==> config.mk <==
export PLATFORM = asap7
export DESIGN_NAME = ram_bist_ctrl
export DESIGN_NICKNAME = d
export VERILOG_FILES = /design/src/rtl/ram_bist_ctrl.sv
export SDC_FILE = /design/constraint.sdc
export NUM_CORES = 1
export LEC_CHECK = 0
export BUFFER_PORTS_ARGS = -buffer_cell BUFx4_ASAP7_75t_R
export CAP_MARGIN = 25
export CORE_MARGIN = 1
export CORE_UTILIZATION = 51
export CORNER = BC
export DETAILED_ROUTE_END_ITERATION = 16
export PLACE_DENSITY = 0.79
export SLEW_MARGIN = 10
export SYNTH_ARGS = -nofsm -noshare
export SYNTH_HDL_FRONTEND = slang
export SYNTH_SLANG_ARGS = --single-unit
==> constraint.sdc <==
# times in ps, capacitances in fF
create_clock -name clk -period 345 [get_ports clk]
set_clock_uncertainty 20 [all_clocks]
set_input_delay 0 -clock clk [delete_from_list [all_inputs] [get_ports clk]]
set_output_delay 0 -clock clk [all_outputs]
set_load 2 [all_outputs]
==> src/rtl/ram_bist_ctrl.sv <==
// ram_bist_ctrl
// -------------
// Built-in self-test initiator for a single-port cs/rw RAM. When start is
// accepted it drives the RAM through a three-element march:
//    W_UP  : write P to every address, ascending
//    RW_UP : read each address expecting P, then write ~P to it, ascending
//    R_DN  : read each address expecting ~P, descending
// Every read word is compared against the expected value. The block reports
// pass/fail, the first failing address/data/element and a saturating error
// count. The RAM port mux that selects between this block and the functional
// user sits outside this module.
//
// Ports
//    clk         system clock, rising edge
//    reset       asynchronous active-high reset
//    start       launch a test (sampled only while idle)
//    pattern     background pattern, captured when start is accepted
//    busy        high while a test is running
//    done        one-cycle pulse at the end of a test
//    pass        high after done when no miscompare was seen
//    fail_addr   address of the first miscompare
//    fail_data   read data at the first miscompare
//    fail_phase  element of the first miscompare (1 = RW_UP, 2 = R_DN)
//    err_count   number of miscompares, saturating at all-ones
//    ram_cs      RAM chip select
//    ram_rw      RAM direction, 1 = write, 0 = read
//    ram_addr    RAM address
//    ram_wdata   RAM write data
//    ram_rdata   RAM read data
module ram_bist_ctrl #(
    parameter int N  = 32,
    parameter int M  = 5,
    parameter int EW = 8
) (
    input  logic          clk,
    input  logic          reset,
    input  logic          start,
    input  logic [N-1:0]  pattern,
    output logic          busy,
    output logic          done,
    output logic          pass,
    output logic [M-1:0]  fail_addr,
    output logic [N-1:0]  fail_data,
    output logic [1:0]    fail_phase,
    output logic [EW-1:0] err_count,
    output logic          ram_cs,
    output logic          ram_rw,
    output logic [M-1:0]  ram_addr,
    output logic [N-1:0]  ram_wdata,
    input  logic [N-1:0]  ram_rdata
);

    typedef enum logic [2:0] {
        S_IDLE,
        S_W_UP,
        S_RW_RD,
        S_RW_WR,
        S_RD_RD,
        S_RD_CMP,
        S_DONE
    } state_t;

    localparam logic [M-1:0]  LAST_ADDR = '1;
    localparam logic [M-1:0]  ZERO_ADDR = '0;
    localparam logic [EW-1:0] ERR_MAX   = '1;
    localparam logic [1:0]    PHASE_RW  = 2'd1;
    localparam logic [1:0]    PHASE_RD  = 2'd2;

    state_t        state_q, state_d;
    logic [M-1:0]  addr_q, addr_d;
    logic [N-1:0]  pattern_q, pattern_d;
    logic          pass_q, pass_d;
    logic [EW-1:0] err_q, err_d;
    logic [M-1:0]  fail_addr_q, fail_addr_d;
    logic [N-1:0]  fail_data_q, fail_data_d;
    logic [1:0]    fail_phase_q, fail_phase_d;

    // Compare request for the current cycle: the word returned by the read
    // command issued in the previous cycle is checked at the closing edge.
    logic          check_en;
    logic [N-1:0]  check_exp;
    logic [1:0]    check_phase;

    // State and datapath registers. Reset aborts any test in flight and
    // returns every output to its idle value at once.
    always_ff @(posedge clk or posedge reset) begin
        if (reset) begin
            state_q      <= S_IDLE;
            addr_q       <= '0;
            pattern_q    <= '0;
            pass_q       <= 1'b0;
            err_q        <= '0;
            fail_addr_q  <= '0;
            fail_data_q  <= '0;
            fail_phase_q <= 2'd0;
        end else begin
            state_q      <= state_d;
            addr_q       <= addr_d;
            pattern_q    <= pattern_d;
            pass_q       <= pass_d;
            err_q        <= err_d;
            fail_addr_q  <= fail_addr_d;
            fail_data_q  <= fail_data_d;
            fail_phase_q <= fail_phase_d;
        end
    end

    // March sequencer: next state, address walk and RAM command decode.
    // The address counter never wraps; each element ends on terminal-address
    // detection, and the descending element starts from the last address,
    // which is exactly where the ascending RW element stops.
    always_comb begin
        state_d      = state_q;
        addr_d       = addr_q;
        pattern_d    = pattern_q;
        pass_d       = pass_q;
        fail_addr_d  = fail_addr_q;
        fail_data_d  = fail_data_q;
        fail_phase_d = fail_phase_q;
        err_d        = err_q;
        busy         = 1'b0;
        done         = 1'b0;
        ram_cs       = 1'b0;
        ram_rw       = 1'b0;
        ram_wdata    = '0;
        check_en     = 1'b0;
        check_exp    = '0;
        check_phase  = 2'd0;

        case (state_q)
            S_IDLE: begin
                if (start) begin
                    pattern_d    = pattern;
                    pass_d       = 1'b0;
                    err_d        = '0;
                    fail_addr_d  = '0;
                    fail_data_d  = '0;
                    fail_phase_d = 2'd0;
                    addr_d       = '0;
                    state_d      = S_W_UP;
                end
            end
            S_W_UP: begin
                busy      = 1'b1;
                ram_cs    = 1'b1;
                ram_rw    = 1'b1;
                ram_wdata = pattern_q;
                if (addr_q == LAST_ADDR) begin
                    addr_d  = '0;
                    state_d = S_RW_RD;
                end else begin
                    addr_d = addr_q + 1'b1;
                end
            end
            S_RW_RD: begin
                busy      = 1'b1;
                ram_cs    = 1'b1;
                ram_rw    = 1'b0;
                ram_wdata = pattern_q;
                state_d   = S_RW_WR;
            end
            S_RW_WR: begin
                // Check the word read last cycle and overwrite it with the
                // complement in the same cycle.
                busy        = 1'b1;
                ram_cs      = 1'b1;
                ram_rw      = 1'b1;
                ram_wdata   = ~pattern_q;
                check_en    = 1'b1;
                check_exp   = pattern_q;
                check_phase = PHASE_RW;
                if (addr_q == LAST_ADDR) begin
                    state_d = S_RD_RD;
                end else begin
                    addr_d  = addr_q + 1'b1;
                    state_d = S_RW_RD;
                end
            end
            S_RD_RD: begin
                busy    = 1'b1;
                ram_cs  = 1'b1;
                ram_rw  = 1'b0;
                state_d = S_RD_CMP;
            end
            S_RD_CMP: begin
                busy        = 1'b1;
                check_en    = 1'b1;
                check_exp   = ~pattern_q;
                check_phase = PHASE_RD;
                if (addr_q == ZERO_ADDR) begin
                    state_d = S_DONE;
                end else begin
                    addr_d  = addr_q - 1'b1;
                    state_d = S_RD_RD;
                end
            end
            S_DONE: begin
                done    = 1'b1;
                state_d = S_IDLE;
            end
            default: begin
                state_d = S_IDLE;
            end
        endcase

        // Miscompare bookkeeping. A zero error count means no earlier
        // miscompare in this run, so that is when the failure details are
        // captured. The counter holds once it reaches all-ones.
        if (check_en && (ram_rdata != check_exp)) begin
            if (err_q == '0) begin
                fail_addr_d  = addr_q;
                fail_data_d  = ram_rdata;
                fail_phase_d = check_phase;
            end
            if (err_q != ERR_MAX) begin
                err_d = err_q + 1'b1;
            end
        end

        // The verdict includes the very last compare, taken on the same edge
        // that enters DONE.
        if ((state_q == S_RD_CMP) && (addr_q == ZERO_ADDR)) begin
            pass_d = (err_d == '0);
        end
    end

    assign pass       = pass_q;
    assign err_count  = err_q;
    assign fail_addr  = fail_addr_q;
    assign fail_data  = fail_data_q;
    assign fail_phase = fail_phase_q;
    assign ram_addr   = addr_q;

endmodule

# ---- After elaboration in Yosys (flattened, before gate mapping)
# Index checks and enable logic that the tools add are counted.
dict set report totals {
  wordCells 80
  inputBits 67
  out_inout_bits 89
  reg_bits 88
}
dict set report classes {
  mux 37
  addsub 3
  bitwise 1
  n_eq_ne 13
  n_reduce_logical 18
}
# cell n
set ops {}
lappend ops {{32-bit two-way mux} 4}
lappend ops {{32-bit one-hot mux with 2 select lines} 2}
lappend ops {{5-bit two-way mux} 8}
lappend ops {{8-bit two-way mux} 4}
lappend ops {{32-bit inequality test} 1}
lappend ops {{32-bit inverter} 1}
lappend ops {{5-bit one-hot mux with 4 select lines} 1}
lappend ops {{3-bit one-hot mux with 6 select lines} 1}
lappend ops {{8-bit zero test} 2}
lappend ops {{2-bit two-way mux} 5}
lappend ops {{3-bit equality test, second input constant} 3}
lappend ops {{3-bit two-way mux} 3}
lappend ops {{8-bit by 1-bit adder with 8-bit output, second input constant} 1}
lappend ops {{1-bit two-way mux} 8}
lappend ops {{2-bit inequality test, second input constant} 4}
lappend ops {{8-bit inequality test, second input constant} 1}
lappend ops {{3-bit by 2-bit equality test with 1-bit output, second input constant} 2}
lappend ops {{2-bit AND reduction} 3}
lappend ops {{2-bit OR reduction} 3}
lappend ops {{5-bit by 1-bit adder with 5-bit output, second input constant} 1}
lappend ops {{5-bit equality test, second input constant} 1}
lappend ops {{5-bit zero test} 1}
lappend ops {{5-bit OR reduction} 1}
lappend ops {{5-bit by 1-bit subtractor with 5-bit output, second input constant} 1}
lappend ops {{other kinds (8)} 10}

# ---- Depth between registers and ports, before layout
# Gate-level depths: netlist of the first run.
dict set report depth {
  depth_word 7
  mapped_depth 16
  depth_no_buf 11
}

# ---- Least setup slack after synthesis of the first run
# No wires, ideal clock.
dict set report synth_timing {
  path_type {reg-to-reg}
  start {reg state_q[0]}
  end {reg fail_addr_q[3] (netlist: fail_addr[3])}
  setup_slack_ps 1.3
  arrival_ps 309.1
  path_buffers 5
  setup_time_ps 14.7
  path_stages_with_launch 16
  path_cell_list {DFFASRHQNx1 -> BUFx6f -> INVx8 -> AND3x4 -> BUFx4f -> XNOR2x2 -> AOI22x1 -> AND4x1 -> AND5x2 -> AO21x1 -> BUFx6f -> OR3x2 -> BUFx6f -> BUFx6f -> AND3x1 -> AO21x2}
}
dict set report synth_between {
  elab_chain_cells 5
  elab_cells_between_ends 11
}
# element line
set synth_lines {}
lappend synth_lines {{start: declaration} 69} ;# state_t state_q, state_d;
lappend synth_lines {{start signal: assignment} 97} ;# state_q <= state_d;
lappend synth_lines {{3-bit equality test or 3-bit by 2-bit equality test with 1-bit output (tied branches)} 130} ;# case (state_q)
lappend synth_lines {{32-bit one-hot mux with 2 select lines or 2-bit OR reduction (tied branches)} -}
lappend synth_lines {{32-bit inequality test or 1-bit two-way mux (tied branches)} {209, 130}}
lappend synth_lines {{1-bit logical AND} 209} ;# if (check_en && (ram_rdata != check_exp)) begin
lappend synth_lines {{5-bit two-way mux *} 209}
lappend synth_lines {{net fail_addr_d[3]} 74} ;# logic [M-1:0] fail_addr_q, fail_addr_d;
lappend synth_lines {{end signal: assignment} 102} ;# fail_addr_q <= fail_addr_d;
lappend synth_lines {{end: declaration} 74}
# The timed path passes the listed nets; every way through them passes the cells marked *.
# A chain may end at the register's enable or synchronous reset.

# ---- Worst setup path in the final report of the first run
dict set report layout_timing {
  start {reg state_q[0]}
  end {reg pass_q (netlist: pass)}
}
dict set report layout_between {
  elab_chain_cells 7
  elab_cells_between_ends 17
}
# element line
set layout_lines {}
lappend layout_lines {{3-bit equality test or 3-bit by 2-bit equality test with 1-bit output (tied branches)} {130, 222}}
lappend layout_lines {{32-bit one-hot mux with 2 select lines or 2-bit OR reduction (tied branches)} -}
lappend layout_lines {{32-bit inequality test or 1-bit two-way mux (tied branches)} {209, 130}}
lappend layout_lines {{1-bit logical AND} 209}
lappend layout_lines {{8-bit two-way mux} 209}
lappend layout_lines {{8-bit zero test} 223} ;# pass_d = (err_d == '0);
lappend layout_lines {{1-bit two-way mux} 222} ;# if ((state_q == S_RD_CMP) && (addr_q == ZERO_ADDR)) begin
lappend layout_lines {{end signal: assignment} 100} ;# pass_q <= pass_d;
lappend layout_lines {{end: declaration} 72} ;# logic pass_q, pass_d;
# Several ways; a longest one is shown, not always the timed one.

==> results of run 1 <==
==> layout make-up <==
type	instances	area [um^2]
Timing Repair Buffer	512	43.2
Tap cell	98	2.86
Inverter	91	4.20
Tie cell	88	3.85
Clock inverter	3	0.219
Multi-Input combinational cell	452	47.5
Timing Repair inverter	1	0.0437
Clock buffer	11	1.22
Fill cell	702	39.2
Sequential cell	88	33.4
==> logic make-up after synthesis <==
kind of cell	count (synthesis)	share of synthesized area, %
AND/OR/NAND/NOR	219	22.6
AO/OA/AOI/OAI	201	24.1
flip-flops	88	36.9
XOR/XNOR	32	5.74
other	1	0.0483
buffers and inverters	146	10.7
==> Yosys cell counts, types with 4 or more instances <==
master       instances  area share [%]
AND2x2               7            0.68
AND3x1              61             5.9
AND4x1              25             2.8
AO21x1             108              10
AO21x2              10             1.1
AO221x1              4            0.64
AO31x2              14             3.6
AO32x1               8             1.0
AOI21x1              5            0.64
BUFx2               33             2.7
BUFx3                6            0.58
BUFx6f              10             1.6
DFFASRHQNx1         88              37
INVx1               88             4.3
NAND2x1             28             2.7
NOR2x1              45             4.3
OA21x2              37             4.2
OR2x2               16             1.5
OR3x1               11             1.1
OR4x1               17             1.9
XNOR2x1              4            0.77
XNOR2x2             26             4.6
==> layout by cell type (no fill, tap or decap), drive strengths merged, types with 3 or more instances in the layout <==
cell	count
BUF	523
AO21	118
INV	95
DFFASRHQN	88
TIEHI	88
AND3	63
NOR2	45
OA21	37
XNOR2	30
NAND2	29
AND4	25
OR4	17
OR2	16
AO31	14
OR3	12
AO32	8
AND2	7
AOI21	5
AO221	4
OA211	3
OAI21	3
==> sequential cells by signal (all words and copies together), names as in the netlist <==
name / flops
pass: 1
fail_addr: 5
pattern_q: 32
err_count: 8
fail_data: 32
ram_addr: 5
state_q: 3
fail_phase: 2
==> metrics by stage <==
stage / util [%] / setup WS [ps] / area [um^2] / total power, W / hold slack, ps
global route: 77.7 / -1.12 / 137 / 0.00323 / 0.869
finish: 77.7 / 6.06 / 137 / 0.00314 / 1.24
CTS: 72.5 / 0.726 / 128 / 0.00305 / -26.6
global placement: 63.2 / 4.98 / 111 / 0.00270 / 1.62
floorplan: - / 1.26 / 94.3 / 0.00219 / -17.1
detailed placement: 63.2 / 2.26 / 111 / 0.00271 / 1.70
==> worst register-to-register path, delay by kind of cell, from the launching register on <==
family | cells | stage delay [ps]
compound gates | 4 | 90
buf+inv | 3 | 65
flops | 1 | 44
simple gates | 5 | 109
==> routing by layer <==
layer / vias up / part of all wire, %
M4: 145 / 14
M6: 0 / 0
M7: - / 0
M1: 3358 / -
M5: 0 / 5.1
M2: 4861 / 31
M3: 890 / 51
==> power groups by stage <==
stage | logic (W) | registers, W | clock network, W
finish | 0.00207 | 0.000845 | 0.000221
detailed placement | 0.00187 | 0.000845 | 0
floorplan | 0.00140 | 0.000792 | 0
global placement | 0.00186 | 0.000842 | 0
global route | 0.00214 | 0.000854 | 0.000230
CTS | 0.00199 | 0.000834 | 0.000220
==> how the worst max path moves through the flow <==
stage                    start      endpoint  slack [ps]  cells after the start
floorplan           state_q[0]  fail_addr[3]           1                     15
CTS                 state_q[0]          pass         0.7                     12
global placement    state_q[1]          pass           5                     12
finish              state_q[0]          pass           6                     12
detailed placement  state_q[1]          pass           2                     12
global route        state_q[0]          pass          -1                     13
==> what timing repair did <==
| action | CTS | global route |
|---|---|---|
| pin swaps | 0 | 1 |
| setup buffers | 0 | 6 |
| endpoints found under the setup margin | 1 | 40 |
| gates cloned | 0 | 2 |
| gates resized for setup | 1 | 4 |
| hold endpoints to repair | 106 | 46 |
| hold buffers | 206 | 112 |
==> summary.md, run 1 <==
| Metric | Value |
|---|---|
| CTS tree | done |
| Hpwl dp | 1620 um |
| DR WL/cell | 2.10 um |
| Initial Util | 51.5% |
| Crit path time final | 339 ps |
| Required time of the critical path | 361 ps |
| Yosys Warn Count | 1 |
| Core area | 176 um^2 |
| Layout net count | 1310 |
| Ratio of cells with drive above 1 in the final layout | 52.7% |
| WP data arrival | 355 ps |
| Primary FF master, synth | DFFASRHQNx1 |
| Hold path startpoint | ram_rdata[5] |
| Non-Filler Instances | 1344 |
| Final Hold Fails | 0 |
| CP cell instances | BUFx6f > BUFx3 > OR4x1 > AND3x1 > OA221x2 > AND4x1 > AND5x2 > BUFx6f > AOI211x1 > AO221x1 > AND4x1 > AO31x2 |
| NetSw | 0.00123 W |
| Crit path capture type | register |
| Max_cap viols | 0 |
| Number of CTS-inserted buffers | 9 |
| CTS sink cnt | 88 |
| Vias in the first global route | 7815 |
| Dpl cells | 1004 |
| Slowest-stage cell, CP | DFFASRHQNx1 |
| Drt pass-1 iters | 4 |
| Sw Share | 39.1% |
| Tightest Pin Transition | 142 ps |
| Cell-internal power | 0.00191 W |
| Die width | 15.3 um |
| IO Pins | 156 |
| Die Height | 15.3 um |
| CP bufs+invs | 3 |
| Relative slew margins | 55.5% |
| Synth Instances | 687 |
| PortBufs | 155 |
| Overflow after GRT | 0 |
| Max IR drop VDD | 6790 uV |
| Hold Path Class | in -> reg |
| Setup_tns | 0 ps |
| Routed Wire Length | 2820 um |
| FF+latch count, synth | 88 |
| M4 WL | 382 um |
| Cell variety after synth | 45 |
| Detailed-route via count | 9254 |
| Synthesized area per cell | 0.132 um^2 |
| Delay-heaviest family, CP | simple AND/OR/NAND/NOR gates |
| Final Max Slew Viols | 0 |
| H-tree depth | 3 |
| M2 WL | 861 um |
| Part of the cycle the worst path needs | 98.2% |
| Ant. Diodes | 0 |
| Crit start category | register |
| Area grow syn2layout | 50.8% |
| Final ANT Viol Nets | 0 |
| Flop2flop setup slack | 6 ps |
| GR Util M3 | 26.4% |
| Global route hottest layer | M2 |
| Reg2reg path depth | 12 |
| Part of the power in registers | 26.9% |
| Post-Syn Area | 90.5 um^2 |
| Final GP Congestion | 0.584 |
| Site Rows | 49 |
| Hold Path Stages | 6 |
| Highest Clock Rate | 2.95 GHz |
| CTS clk-pin slew, worst paths | 20 ps |
| Outcome | complete, no violations |
| Clock share of power | 7.0% |
| DRT iter0 DRCs | 233 |
| Hold EP | fail_data[5] |
| M3 WL | 1430 um |
| Worst-path maximum fanout | 16 |
| Power per cell area | 23000 nW/um^2 |
| Kind of critical path | reg -> reg |
| Clk root buf | BUFx4 |
| R2R Path Start | state_q[0] |
| Critical R2R Capture | pass |
| M4 GRT Util | 3.34% |
| Max Root-Sink Buffers | 2 |
| Final Setup Violations | 0 |
| Part of the Yosys area used for sequential elements | 36.9% |
| GRT Util Overall | 12.8% |
| Pin count of the biggest net entering global routing | 70 |
| First-pass GRT wire length | 3830 um |
| Async S/R FF share, synth | 100% |
| Full die area | 235 um^2 |
| Logic gate share of total power | 66.0% |
| Detailed-route DRC error count | 0 |
| M2 track demand over resource | 29.2% |
| Critical Path Max Stage Delay | 44 ps |
| Leak | 79.3 nW |
| Worst skew pair latency | 49 ps |
| Via density | 6.89 |
No activity file was read; power rests on OpenSTA's default activity.
==> inputs of run 2 (changes only) <==
--- a/config.mk
+++ b/config.mk
@@ -8,10 +8,10 @@
 export BUFFER_PORTS_ARGS = -buffer_cell BUFx4_ASAP7_75t_R
 export CAP_MARGIN = 25
 export CORE_MARGIN = 1
-export CORE_UTILIZATION = 51
+export CORE_UTILIZATION = 60
 export CORNER = BC
 export DETAILED_ROUTE_END_ITERATION = 16
-export PLACE_DENSITY = 0.79
+export PLACE_DENSITY = 0.88
 export SLEW_MARGIN = 10
 export SYNTH_ARGS = -nofsm -noshare
 export SYNTH_HDL_FRONTEND = slang
==> constraint.sdc (replaced) <==
# times in ps, capacitances in fF
create_clock -name clk -period 400 [get_ports clk]
set_clock_uncertainty 20 [all_clocks]
set_input_delay 0 -clock clk [delete_from_list [all_inputs] [get_ports clk]]
set_output_delay 0 -clock clk [all_outputs]
set_load 2 [all_outputs]
==> run 2 against run 1 <==
The flow now finishes with violations (hold timing). Via count rose by 3.1%. Global-route usage is 2.2 points higher. Wire length rose by 10%. Count of clock-buffer cells in the layout fell by 1.
==> summary.md, run 2 (synthesis results as in run 1) <==
| Metric | Value |
|---|---|
| Outcome | finished with violations (was complete, no violations) |
| Failing checks | hold timing |
| Via density | 7.29 (was 6.89) |
| DRT iter0 DRCs | 235 (was 233) |
| Placed cell areas | 109 um^2 (was 111 um^2) |
| Filler Cells Inserted | 454 (was 702) |
| Dpl cells | 983 (was 1004) |
| M2 WL | 807 um (was 861 um) |
| Max IR drop VDD | 6050 uV (was 6790 uV) |
| IO Pins | 156 (unchanged) |
| Relative slew margins | 52.8% (was 55.5%) |
| Slowest-stage cell, CP | DFFASRHQNx1 (unchanged) |
| Setup_tns | 0 ps (unchanged) |
| RSZ-0062 raised after global routing | no |
| Required time of the critical path | 417 ps (was 361 ps) |
| CP bufs+invs | 3 (unchanged) |
| Leak | 75.4 nW (was 79.3 nW) |
| Layout net count | 1281 (was 1310) |
| Max Root-Sink Buffers | 2 (unchanged) |
| Routed Wire Length | 3110 um (was 2820 um) |
| Detailed-route DRC error count | 0 (unchanged) |
| Ratio of cells with drive above 1 in the final layout | 51.6% (was 52.7%) |
| Part of the power in registers | 26.3% (was 26.9%) |
| Critical Path Max Stage Delay | 55 ps (was 44 ps) |
| Clock share of power | 7.0% (about the same) |
| Fin area | 133 um^2 (was 137 um^2) |
| CTS tree | done (unchanged) |
| Site Rows | 45 (was 49) |
| Most frequent cells in the layout | 311 x BUFx2, 164 x BUFx4, 108 x AO21x1 (was 320 x BUFx2, 164 x BUFx4, 107 x AO21x1) |
| Max_cap viols | 0 (unchanged) |
| Pin count of the biggest net entering global routing | 53 (was 70) |
| CP cell instances | BUFx6f > AND3x4 > XNOR2x2 > OA22x2 > AND4x1 > AND5x2 > AO21x1 > OR3x2 > BUFx6f > AND3x1 > AO21x1 > BUFx2 (was BUFx6f > BUFx3 > OR4x1 > AND3x1 > OA221x2 > AND4x1 > AND5x2 > BUFx6f > AOI211x1 > AO221x1 > AND4x1 > AO31x2) |
| Power Total | 0.00279 W (was 0.00314 W) |
| Sw Share | 40.3% (was 39.1%) |
| Vias in the first global route | 8031 (was 7815) |
| Worst skew pair latency | 50 ps (was 49 ps) |
| DR WL/cell | 2.38 um (was 2.10 um) |
| Drt pass-1 iters | 4 (unchanged) |
| Crit start category | register (unchanged) |
| Hold WS | -3.22 ps (was 1.24 ps) |
| Ant. Diodes | 0 (unchanged) |
| Logic gate share of total power | 66.7% (was 66.0%) |
| Overflow after GRT | 0 (unchanged) |
| Part of the cycle the worst path needs | 97.4% (was 98.2%) |
| Number of CTS-inserted buffers | 9 (unchanged) |
| Delay-heaviest family, CP | simple AND/OR/NAND/NOR gates (unchanged) |
| Clk root buf | BUFx4 (unchanged) |
| First-pass GRT wire length | 3990 um (was 3830 um) |
| Area grow syn2layout | 47.4% (was 50.8%) |
| Hpwl dp | 1640 um (was 1620 um) |
| NetSw | 0.00112 W (was 0.00123 W) |
| H-tree depth | 3 (unchanged) |
| Worst-path maximum fanout | 36 (was 16) |
| Crit path time final | 390 ps (was 339 ps) |
| Core area | 148 um^2 (was 176 um^2) |
| Die Height | 14.3 um (was 15.3 um) |
| Worst slack at placement | 36.5 ps (was 2.26 ps) |
| Final ANT Viol Nets | 0 (unchanged) |
| CTS clk-pin slew, worst paths | 23 ps (was 20 ps) |
| Final GP Congestion | 0.588 (was 0.584) |
| Initial Util | 61.0% (was 51.5%) |
| M3 WL | 1600 um (was 1430 um) |
| Full die area | 204 um^2 (was 235 um^2) |
| Final Hold Fails | 7 (was 0) |
| Commonest non-fill, non-tap cell in the layout | BUFx2 (unchanged) |
| CTS sink cnt | 88 (unchanged) |
| Final Max Slew Viols | 0 (unchanged) |
| Die width | 14.3 um (was 15.3 um) |
| Crit path capture type | register (unchanged) |
| Final Setup Violations | 0 (unchanged) |
| Detailed-route via count | 9540 (was 9254) |
| Power per cell area | 20900 nW/um^2 (was 23000 nW/um^2) |
| PortBufs | 155 (unchanged) |
| Post-CTS Resized | 0 (was 1) |
| Tightest Pin Transition | 151 ps (was 142 ps) |
| Hold Path Class | in -> async (was in -> reg) |
| Non-Filler Instances | 1309 (was 1344) |
| Kind of critical path | reg -> reg (unchanged) |
| GRT Util Overall | 15.0% (was 12.8%) |
| Highest Clock Rate | 2.57 GHz (was 2.95 GHz) |
| Final worst slack | 10.4 ps (was 6.06 ps) |
| Cell-internal power | 0.00167 W (was 0.00191 W) |
| M4 WL | 539 um (was 382 um) |
| WP data arrival | 406 ps (was 355 ps) |
-- run 2: cell types whose count changed in the layout (fill, tap and decap cells not counted), sizes merged --
cell / before / now
BUF: 523 / 494
INV: 95 / 97
-- run 2: cell type report --
class / count / area, um^2 / area share (%)
clock buffers: 10 / 0.991 / 0.743
clock inverters: 6 / 0.525 / 0.394
inverters: 91 / 4.14 / 3.10
multi-input cells: 452 / 47.5 / 35.6
flip-flops and latches: 88 / 33.4 / 25.0
well taps: 90 / 2.62 / 1.97
tie cells: 88 / 3.85 / 2.89
repair buffers: 484 / 40.4 / 30.3
-- run 2: per-stage QoR --
stage | utilization, % | hold slack, ps
after floorplan | - | -17.1
final | 89.9 | -3.22
after global routing | 89.9 | -0.673
after CTS | 84.6 | -32.6
after global placement | 73.7 | 1.66
after detailed placement | 73.7 | 1.90
-- run 2: what timing repair did --
item                                   in CTS  in global routing
endpoints found under the hold margin     133                122
hold buffers                              202                108
setup buffers                               0                  0
-- run 2: final timing paths --
path                                   start  slack [ps]       endpoint  cells past startpoint
worst max-delay path              state_q[2]          10   fail_data[8]                     12
worst min-delay path                   reset          -3  fail_data[25]                      5
worst max register to register    state_q[2]          10   fail_data[8]                     12
worst min register to register   ram_addr[4]          30    ram_addr[4]                      1
max in group asynchronous              reset         270   pattern_q[6]                      6
min in group clk                ram_rdata[3]        -0.5   fail_data[3]                      6
-- run 2: layer usage --
metal  share of wire [%]  global-route usage (%)
M7                     0                       0
M6                     0                       0
M5                   5.3                    4.62
M4                    17                    4.26
M3                    51                    31.8
M2                    26                    32.3
-- run 2: power groups by stage --
stage | clock [W] | combinational [W] | sequential, W
floorplan | 0 | 0.00121 | 0.000683
global placement | 0 | 0.00158 | 0.000725
detailed placement | 0 | 0.00160 | 0.000729
CTS | 0.000187 | 0.00176 | 0.000719
global route | 0.000200 | 0.00191 | 0.000741
finish | 0.000194 | 0.00186 | 0.000734
-- run 2: tightest hold or removal path: cells and delay by family --
kind | cells | cell delay [ps]
buf+inv | 5 | 91
==> inputs of run 3 (changes only) <==
--- a/config.mk
+++ b/config.mk
@@ -6,12 +6,13 @@
 export NUM_CORES = 1
 export LEC_CHECK = 0
 export BUFFER_PORTS_ARGS = -buffer_cell BUFx4_ASAP7_75t_R
-export CAP_MARGIN = 25
+export CAP_MARGIN = 15
 export CORE_MARGIN = 1
-export CORE_UTILIZATION = 60
+export CORE_UTILIZATION = 62
 export CORNER = BC
+export CTS_BUF_LIST = BUFx8_ASAP7_75t_R
 export DETAILED_ROUTE_END_ITERATION = 16
-export PLACE_DENSITY = 0.88
+export PLACE_DENSITY = 0.9
 export SLEW_MARGIN = 10
 export SYNTH_ARGS = -nofsm -noshare
 export SYNTH_HDL_FRONTEND = slang
==> run 3 against run 2 <==
The run ends with setup timing unresolved. First-iteration DRC count grew 23%. Non-clock buffer count decreased by 49. Critical path depth is the same. Final cell count shrank 4.0%. Setup slack worse by 17 ps. Die area is 2.8% lower. Design area shrank 2.3%. Sequential power is 1% higher. Clock power grew 28%. Combinational power about the same. Sequential share of layout area rose by 0.58 points. Critical path type unchanged.
==> summary.md, run 3 (synthesis results as in run 1) <==
| Metric | Value |
|---|---|
| R2R Path Start | state_q[0] (was state_q[2]) |
| Filler Cells Inserted | 391 (was 454) |
| WP data arrival | 415 ps (was 406 ps) |
| Crit path time final | 406 ps (was 390 ps) |
| Cell-internal power | 0.00172 W (was 0.00167 W) |
| M3 WL | 1620 um (was 1600 um) |
| First-pass GRT wire length | 4250 um (was 3990 um) |
| Area of the multi-input gates | 47.5 um^2 (unchanged) |
| Worst-path maximum fanout | 36 (unchanged) |
| Final GP Congestion | 0.582 (was 0.588) |
| Worst skew pair latency | 43 ps (was 50 ps) |
| Max IR drop VDD | 6210 uV (was 6050 uV) |
| Leak | 73.8 nW (was 75.4 nW) |
| Hpwl dp | 1640 um (about the same) |
| Part of the cycle the worst path needs | 102% (was 97.4%) |
| Failing checks | setup timing (was hold timing) |
| Max Root-Sink Buffers | 2 (unchanged) |
| Power per cell area | 21800 nW/um^2 (was 20900 nW/um^2) |
| Overflow after GRT | 0 (unchanged) |
| Placed cell areas | 109 um^2 (about the same) |
| CP bufs+invs | 3 (unchanged) |
| Worst slack at placement | 33.4 ps (was 36.5 ps) |
| Final ANT Viol Nets | 0 (unchanged) |
| Fin area | 130 um^2 (was 133 um^2) |
| Logic gate share of total power | 65.1% (was 66.7%) |
| H-tree depth | 3 (unchanged) |
| Reg2reg path depth | 12 (unchanged) |
| CTS clk-pin slew, worst paths | 14 ps (was 23 ps) |
| Dpl cells | 979 (was 983) |
| Required time of the critical path | 408 ps (was 417 ps) |
| CP Depth | 12 (unchanged) |
| Critical R2R Capture | fail_data[12] (was fail_data[8]) |
| M4 WL | 524 um (was 539 um) |
| M2 WL | 785 um (was 807 um) |
| Outcome | finished with violations (unchanged) |
| Core area | 143 um^2 (was 148 um^2) |
| Via density | 7.57 (was 7.29) |
| Clock share of power | 8.7% (was 7.0%) |
| Detailed-route via count | 9519 (was 9540) |
| IO Pins | 156 (unchanged) |
| PortBufs | 155 (unchanged) |
| Setup bufs post-CTS | 0 (unchanged) |
| Hold Path Class | in -> reg (was in -> async) |
| Post-CTS Resized | 0 (unchanged) |
| Number of CTS-inserted buffers | 9 (unchanged) |
| Hold_buf cts | 202 (unchanged) |
| NetSw | 0.00112 W (about the same) |
| DRT iter0 DRCs | 288 (was 235) |
| Most frequent cells in the layout | 263 x BUFx2, 155 x BUFx4, 108 x AO21x1 (was 311 x BUFx2, 164 x BUFx4, 108 x AO21x1) |
| Sw Share | 39.4% (was 40.3%) |
| CP cell instances | BUFx6f > OR3x1 > XNOR2x1 > AOI22x1 > AND4x1 > AND5x2 > AO21x1 > OR3x2 > BUFx3 > AND3x1 > AO21x1 > BUFx2 (was BUFx6f > AND3x4 > XNOR2x2 > OA22x2 > AND4x1 > AND5x2 > AO21x1 > OR3x2 > BUFx6f > AND3x1 > AO21x1 > BUFx2) |
| Die Height | 14.1 um (was 14.3 um) |
| Non-Filler Instances | 1257 (was 1309) |
| Flop2flop setup slack | -6 ps (was 10 ps) |
| Vias in the first global route | 8167 (was 8031) |
| Site Rows | 44 (was 45) |
| Final Setup Violations | 19 (was 0) |
| CTS sink cnt | 88 (unchanged) |
| Final Max Slew Viols | 0 (unchanged) |
| Commonest non-fill, non-tap cell in the layout | BUFx2 (unchanged) |
| Area grow syn2layout | 44.0% (was 47.4%) |
| Kind of critical path | reg -> reg (unchanged) |
| Die width | 14.1 um (was 14.3 um) |
| Ratio of cells with drive above 1 in the final layout | 49.5% (was 51.6%) |
| Relative slew margins | 40.0% (was 52.8%) |
| GRT Util Overall | 17.0% (was 15.0%) |
| CTS tree | done (unchanged) |
| Crit path capture type | register (unchanged) |
| Final Hold Fails | 0 (was 7) |
| Part of the power in registers | 26.1% (was 26.3%) |
| Crit start category | register (unchanged) |
| Detailed-route DRC error count | 0 (unchanged) |
| Full die area | 198 um^2 (was 204 um^2) |
| Clk root buf | BUFx8 (was BUFx4) |
| Crit path from | state_q[0] (was state_q[2]) |
| Delay-heaviest family, CP | simple AND/OR/NAND/NOR gates (unchanged) |
| Register area | 33.4 um^2 (unchanged) |
| Initial Util | 63.3% (was 61.0%) |
| Worst Setup EP | fail_data[12] (was fail_data[8]) |
| Final worst slack | -6.28 ps (was 10.4 ps) |
| Max_cap viols | 0 (unchanged) |
| Slowest-stage cell, CP | DFFASRHQNx1 (unchanged) |
| Critical Path Max Stage Delay | 61 ps (was 55 ps) |
| Routed Wire Length | 3090 um (was 3110 um) |
| Crit path top cell by count | AO21x1 |
| Tightest Pin Transition | 192 ps (was 151 ps) |
| DR WL/cell | 2.46 um (was 2.38 um) |
| Highest Clock Rate | 2.46 GHz (was 2.57 GHz) |
| Pin count of the biggest net entering global routing | 50 (was 53) |
| Ant. Diodes | 0 (unchanged) |
| Drt pass-1 iters | 6 (was 4) |
| Layout net count | 1232 (was 1281) |
[run 3: area by class of cell]
type                            instances  area share [%]
Clock inverter                          5           0.302
Clock buffer                           10            1.34
Inverter                               91            3.18
Timing Repair Buffer                  435            28.2
Tap cell                               88            1.97
Multi-Input combinational cell        452            36.4
Sequential cell                        88            25.6
Tie cell                               88            2.95
[run 3: power by group through the flow]
stage | Combinational (W) | Clock (W) | Sequential, W
after global routing | 0.00189 | 0.000253 | 0.000744
after global placement | 0.00158 | 0 | 0.000724
final | 0.00185 | 0.000248 | 0.000741
after CTS | 0.00176 | 0.000240 | 0.000723
after floorplan | 0.00121 | 0 | 0.000683
after detailed placement | 0.00160 | 0 | 0.000730
[run 3: stage by stage]
| stage | total power (W) | utilization [%] | hold slack [ps] | TNS [ps] |
|---|---|---|---|---|
| after floorplan | 0.00189 | - | -17.1 | 0 |
| after global placement | 0.00231 | 76.2 | 1.90 | 0 |
| after detailed placement | 0.00233 | 76.2 | 1.90 | 0 |
| after CTS | 0.00273 | 88.0 | -30.2 | 0 |
| after global routing | 0.00289 | 91.1 | 2.90 | -13.0 |
| final | 0.00284 | 91.1 | 3.37 | -41.1 |
[run 3: worst min-delay path by stage]
stage / startpoint / cells after the start / endpoint
final: pattern[0] / 6 / pattern_q[0]
after global routing: start / 5 / err_count[6]
after CTS: reset / 2 / fail_data[7]
after detailed placement: pattern[11] / 2 / pattern_q[11]
after global placement: pattern[5] / 2 / pattern_q[5]
after floorplan: ram_rdata[0] / 1 / fail_data[0]
[run 3: layer usage]
metal  part of all wire [%]  GRT usage, %  vias to the layer above
M5                      5.2          5.24                        0
M3                       52          37.5                     1299
M1                        -             -                     3203
M4                       17          4.65                      200
M2                       25          35.1                     4817
M7                        0             0                        -
M6                        0             0                        0
[run 3: worst register-to-register path: cells and delay by family, from the launching register on]
family          cells  stage delay (ps)
xor+xnor            1               24
buf+inv             3               69
flops               1               61
simple gates        5              174
compound gates      3               44
